**config.mk**
```make
export PLATFORM = asap7
export DESIGN_NAME = dmem_responder
export DESIGN_NICKNAME = d
export VERILOG_FILES = /design/src/rtl/dmem_responder.sv
export SDC_FILE = /design/constraint.sdc
export NUM_CORES = 2
export LEC_CHECK = 0
export BUFFER_PORTS_ARGS = -buffer_cell BUFx2_ASAP7_75t_R
export CAP_MARGIN = 20
export CORE_AREA = 1.5 1.5 73.9 38
export CORNER = TC
export CTS_CLUSTER_SIZE = 20
export DETAILED_ROUTE_END_ITERATION = 10
export DIE_AREA = 0 0 75.4 39.5
export MAX_ROUTING_LAYER = M5
export PLACE_DENSITY = 0.76
export SLEW_MARGIN = 20
export SYNTH_ARGS = -nofsm -noshare
export SYNTH_HDL_FRONTEND = slang
export SYNTH_SLANG_ARGS = --single-unit
export TNS_END_PERCENT = 10
```
**constraint.sdc**
```tcl
# times in ps, capacitances in fF
create_clock -name clk -period 440 [get_ports clk]
set_clock_uncertainty 5 [all_clocks]
set_input_delay 66 -clock clk [delete_from_list [all_inputs] [get_ports clk]]
set_output_delay 66 -clock clk [all_outputs]
set_load 0.5 [all_outputs]
```
**src/rtl/dmem_responder.sv**
```systemverilog
// rtl/dmem_responder.sv - 256x8 data memory that is filled from a byte loader, then serves CPU reads/writes.
// Optional feature: define DMEM_WPROT_EN to write-protect addresses 0..PROT_TOP during RUN.
module dmem_responder #(
    parameter logic [7:0] IO_ADDR   = 8'hFF,
    parameter logic [7:0] STAT_ADDR = 8'hFE,
    parameter logic [7:0] PROT_TOP  = 8'h3F
) (
    input  logic       clk,
    input  logic       rst,
    input  logic       R,
    input  logic       W,
    input  logic [7:0] addr,
    input  logic [7:0] data_in,
    output logic [7:0] mem_in,
    input  logic       ld_valid,
    input  logic [7:0] ld_data,
    input  logic       ld_last,
    output logic       ld_ready,
    output logic       cpu_rst,
    output logic [7:0] io_out,
    output logic       io_stb,
    output logic       bus_err
);

    typedef enum logic {LOAD = 1'b0, RUN = 1'b1} state_t;

    state_t      r_state;
    logic [7:0]  r_ld_ptr;
    logic [7:0]  r_io_out;
    logic        r_io_stb;
    logic        r_bus_err;
    logic        r_cpu_rst;
    logic [7:0]  r_mem [256];

    logic        w_run;
    logic        w_load_acc;
    logic        w_prot_hit;
    logic        w_cpu_wr;
    logic        w_io_wr;
    logic        w_mem_cpu_wr;
    logic        w_conflict;
    logic        w_prot_err;
    logic [7:0]  w_rd_data;

`ifdef DMEM_WPROT_EN
    assign w_prot_hit = (addr <= PROT_TOP);
`else
    assign w_prot_hit = 1'b0 && (addr <= PROT_TOP);
`endif

    assign w_run        = rst && (r_state == RUN);
    assign w_load_acc   = rst && (r_state == LOAD) && ld_valid;
    assign w_cpu_wr     = w_run && !W && R && !w_prot_hit;
    assign w_io_wr      = w_cpu_wr && (addr == IO_ADDR);
    assign w_mem_cpu_wr = w_cpu_wr && (addr != IO_ADDR) && (addr != STAT_ADDR);
    // A simultaneous read+write is a CPU protocol violation: the read wins.
    assign w_conflict   = w_run && !R && !W;
    assign w_prot_err   = w_run && !W && R && w_prot_hit;

    always_comb begin
        w_rd_data = 8'h00;
        if (w_run && !R) begin
            if (addr == IO_ADDR)
                w_rd_data = r_io_out;
            else if (addr == STAT_ADDR)
                w_rd_data = {7'b0, r_bus_err};
            else
                w_rd_data = r_mem[addr];
        end
    end

    // Storage is deliberately not reset so a reload keeps earlier contents.
    always_ff @(posedge clk) begin
        if (w_load_acc)
            r_mem[r_ld_ptr] <= ld_data;
        else if (w_mem_cpu_wr)
            r_mem[addr] <= data_in;
    end

    always_ff @(posedge clk) begin
        if (!rst) begin
            r_state   <= LOAD;
            r_ld_ptr  <= 8'h00;
            r_io_out  <= 8'h00;
            r_io_stb  <= 1'b0;
            r_bus_err <= 1'b0;
            r_cpu_rst <= 1'b1;
        end else begin
            r_io_stb <= w_io_wr;
            if (w_io_wr)
                r_io_out <= data_in;
            if (w_conflict || w_prot_err)
                r_bus_err <= 1'b1;
            case (r_state)
                LOAD: begin
                    if (ld_valid) begin
                        r_ld_ptr <= r_ld_ptr + 8'd1;
                        if (ld_last || (r_ld_ptr == 8'hFF)) begin
                            r_state   <= RUN;
                            r_cpu_rst <= 1'b0;
                        end
                    end
                end
                RUN: ;
                default: r_state <= LOAD;
            endcase
        end
    end

    assign mem_in   = w_rd_data;
    assign ld_ready = rst && (r_state == LOAD);
    assign cpu_rst  = r_cpu_rst;
    assign io_out   = r_io_out;
    assign io_stb   = r_io_stb;
    assign bus_err  = r_bus_err;

endmodule

```
== Word level (Yosys, flattened, before mapping) ==
Memory sizes are Yosys's and may differ from the RTL's.
Index checks and enable logic that the tools add are counted.

* Add/sub/neg operators: 1
* Multipliers: 0
* Div/mod/pow operators: 0
* Order comparisons: 0
* Equality and inequality tests: 5
* Shift operators: 0
* Multiplexer cells: 14
* Bitwise operators: 1
* Reductions and logical operators: 16

{| class="wikitable"
|+ Operators by type and width
! kind !! number
|-
| $mux W8 || 5
|-
| $eq A8 B8 Y1 const B || 3
|-
| $ne A8 B8 Y1 const B || 2
|-
| $logic_and A1 B1 Y1 || 10
|-
| $mux W1 || 9
|-
| $add A8 B1 Y8 const B || 1
|-
| $reduce_or A8 Y1 || 1
|-
| $reduce_and A3 Y1 || 1
|-
| $logic_not A1 Y1 || 2
|-
| $reduce_and A2 Y1 || 1
|-
| $logic_or A1 B1 Y1 || 1
|-
| $not A1 Y1 || 1
|}

* Register bits: 20
* Bits in latches: 0
* Memory bits (writable): 2,048
* ROM bits: 0
* Input bits: 30
* Output and inout port bits: 20
* Logic and storage cells: 44
* Memories: 1

{| class="wikitable"
|+ Memory list
! name !! words !! bits a word !! read ports !! clocked after Yosys merged registers in !! wr ports !! RTL line !! source
|-
| r_mem || 256 || 8 || 1 || 0 || 1 || 33 || <nowiki>logic [7:0] r_mem [256];</nowiki>
|}

== Longest topological paths before layout ==
* Depth after elaboration: 10
* Mapped depth: 14
* Depth with buffers taken out: 8

== Least setup slack after synthesis ==
Ideal clock, no wire load.

* Path kind: in2out
* Start: in addr[0]
* End: out mem_in[1]
* Arrival: 390.3 ps
* Data required time: 369.0 ps
* Path slack: -21.3 ps
* Stages on the path: 11
* Path buffers: 5
* Cells stage by stage: BUFx2 -> BUFx2 -> BUFx2 -> BUFx2 -> BUFx2 -> OA211x2 -> OR5x1 -> NAND3x1 -> AND4x1 -> NOR3x1 -> AO211x2

* Longest elaborated chain between the ends: 4
* Elaborated cells on any way between the ends: 6
* Classes of those cells: 2 x eq/ne; 3 x mux; 1 x memory

{| class="wikitable"
|+ RTL lines
! element !! RTL line !! source
|-
| start: declaration || 12 || <nowiki>input logic [7:0] addr,</nowiki>
|-
| $mem_v2 Z256 W8 or $eq A8 B8 Y1 (tied branches) || - ||
|-
| $mux W8 || 65 || <nowiki>else if (addr == STAT_ADDR)</nowiki>
|-
| $mux W8 * || 63 || <nowiki>if (addr == IO_ADDR)</nowiki>
|-
| $mux W8 * || 62 || <nowiki>if (w_run && !R) begin</nowiki>
|-
| end: declaration || 14 || <nowiki>output logic [7:0] mem_in,</nowiki>
|}

Every way passes the cells marked *; elsewhere a longest branch is shown, timed or not.

== Worst setup path in the final report ==
* Start: in addr[1]
* End: out mem_in[5]

Same word-level chain as after synthesis.

==> results.cfg <==
[synthesis]
synthXorXnorAreaFrac_pct = 0.0223
syn_inst = 10853
synth_comb_area_leader = compound AO/OA/AOI/OAI gates
synth_top_area_share_pct = 42.0
ys_warn_count = 1
synth_cell_type_count = 42
synthTopCellsByArea = DFFHQNx1 (42%), NAND2x1 (15%), OA21x2 (15%), AO21x1 (4.1%), AND2x2 (3.6%)
synth_top_area_cell = DFFHQNx1
async_flop_share_pct = 0
synth_adder_area_share_pct = 0
synth_nets = 10883
synth-simple-area-share_pct = 22.7
synthFlopType = DFFHQNx1
synth_area_sq_um = 1440
ys_seq_area_share_pct = 42.0
avgSynthCellArea_sq_um = 0.132
ys_seq_elements = 2068
synth_compound_area_share_pct = 27.0

[sta]
fmaxAchievable_ghz = 1.77
rsz0062_at_grt = yes
layout_min_cycle_time_ps = 566
fin_ws_ps = -126
max_slew_margin_pct = 37.8
setup_violations = 1671
maxSlewViolCount = 0
finalHoldViolations = 0
worst_pin_slew_ps = 199
fin_crit_sh_pct = 129

[power_and_ir_drop]
p_per_area_nw_per_um2 = 7380
ir_drop_mv = 5.27
leakagePower_nw = 1680

[die]
core_area_sq_um = 2620
io-pin-count = 50
die_y_um = 39.5
die_x_um = 75.4
row_count = 134
start_util_pct = 54.9
die-area_sq_um = 2980

[finish]
antenna_cells = 0
final_cell_mix = NAND2x1 (2,434), OA21x2 (2,076), DFFHQNx1 (2,068)
nFillCells = 12389
final_cell_area_sq_um = 1510
drive_gt1_share_pct = 43.6
final_nets = 10732
multi_input_area_sq_um = 719
syn_to_final_growth_pct = 4.75
layout.cells.non_filler = 11111
register_area_sq_um = 603
final_common_cell = NAND2x1

[placed_design]
globalplace.congestion = 0.691
io_buffer_count = 49
place_area_sq_um = 1430
hpwlAfterDp_um = 23100
dp.cells = 10881
place_ws_ps = -122

[worst_setup_path]
endpoint_kind = output pin
path_cells = BUFx12f -> NOR2x2 -> BUFx6f -> BUFx10 -> AO222x2 -> AOI211x1 -> OR5x1 -> OR3x1 -> AND4x1 -> OR3x1 -> BUFx2
cp-start-kind = primary input
slowest_stage = AO222x2
cp_max_fo = 45
crit_required_ps = 369
slowest_delay_ps = 66
crit_top_cell = OR3x1
critPathKind = primary input to output pin
cp.arrival_ps = 495

[route]
drt-initial-drc-count = 2112
vias = 97504
vias_per_cell = 8.78
drcViolationCount = 0
ant_nets = 0
dr.pass1.iters = 5
wl_um = 34500
wire_per_inst_um = 3.10

[run_status]
violations = setup timing
status = finished with violations

[clock_network]
h-tree-depth = 3
ctsRootBufferMaster = BUFx16f
cts_tree = built
clock_latency_ps = 115
clock_sinks = 2068
cts_made_buffers = 113
clkTransAtPathRegs_ps = 23
cts_buffer_depth = 3

[global_route]
grt_overflow = 0
grt_usage_pct = 17.1
grt_max_degree = 80
grt_first_pass_wirelength_um = 49900
grt_pass1_vias = 82756

[run]
max_cap_violations = 0

[hold_path]
hold_class = primary input to flip-flop
-- metal layers --
metal / vias to the layer above / track usage, % / wire length (um)
M5: 0 / 1.46 / 591
M2: 54774 / 34.1 / 13300
M6: 0 / - / 0
M7: - / - / 0
M4: 440 / 3.14 / 4640
M1: 35838 / - / -
M3: 6452 / 25.6 / 15900
-- critical path, delay by kind of cell --
family	cells	cell delay, ps
AOI/OAI and AO/OA	2	89
buffers and inverters	4	101
and+or+nand+nor	5	168
-- through the flow --
| stage | util [%] | total power [mW] | setup TNS [ps] | hold WS (ps) |
|---|---|---|---|---|
| floorplan | - | 6.48 | -8.38 | 45.9 |
| global route | 57.5 | 11.3 | -5240 | 10.1 |
| CTS | 56.8 | 11.0 | -789 | 1.14 |
| finish | 57.5 | 11.1 | -23830 | 21.4 |
| global placement | 54.7 | 6.73 | -132730 | 47.7 |
| detailed placement | 54.7 | 6.73 | -137412 | 48.1 |
-- final cells by class --
type                            instances  share of cell area, %
Inverter                              292                  0.866
Timing Repair Buffer                  901                   7.15
Sequential cell                      2068                   40.1
Clock buffer                          116                   3.32
Multi-Input combinational cell       7326                   47.8
Clock inverter                          4                 0.0659
Tap cell                              404                  0.783
-- flip-flops by register name, summed over array words and instances (netlist names) --
name and cells:
bus_err 1, cpu_rst 1, io_out 8, io_stb 1
r_ld_ptr 8, r_mem 2048, r_state 1
-- cell usage after synthesis (10+ instances only) --
master and instances:
AND2x2 599, AND3x1 37, AND4x1 10, AO21x1 677, AO221x1 34, AO222x2 54
AO22x1 102, AO32x1 10, AO33x2 26, AOI211x1 100, AOI21x1 22, BUFx2 662
BUFx3 211, BUFx4f 88, BUFx6f 208, DFFHQNx1 2068, INVx1 291, NAND2x1 2435
NOR2x1 19, OA211x2 397, OA21x2 2076, OA33x2 39, OAI21x1 60, OAI22x1 14
OR2x2 416, OR3x1 78, OR4x1 65, OR5x1 16
-- logic make-up (layout without fill, tap and decap cells) --
| family | after synthesis | in the layout |
|---|---|---|
| AO/OA/AOI/OAI | 3631 | 3631 |
| XOR/XNOR | 2 | 2 |
| buffers and inverters | 1461 | 1313 |
| flip-flops | 2068 | 2068 |
| AND/OR/NAND/NOR | 3691 | 3693 |
-- worst paths after layout --
path	startpoint	endpoint	slack [ps]	cells past startpoint
max reg2reg	r_state$_SDFF_PN0_	r_mem[243][2]$_DFFE_PP_	-8	11
min reg2reg	r_mem[251][7]$_DFFE_PP_	r_mem[251][7]$_DFFE_PP_	60	2
min	ld_data[3]	r_mem[24][3]$_DFFE_PP_	21	3
max	addr[1]	mem_in[5]	-126	11
-- where the power goes --
| part | total, mW | switching (mW) | internal [mW] |
|---|---|---|---|
| logic | 0.919 | 0.517 | 0.401 |
| registers | 5.70 | 0.0400 | 5.65 |
| clock network | 4.49 | 1.89 | 2.60 |
| total | 11.1 | 2.45 | 8.65 |
-- repair_timing --
action,in CTS,in global routing
pin swaps,24,56
setup endpoints to repair,15,317
setup buffers,11,44
gates cloned,0,17
endpoints found under the hold margin,20,0
resized for setup,28,230
hold buffers,39,0
(Power assumes the default switching activity.)
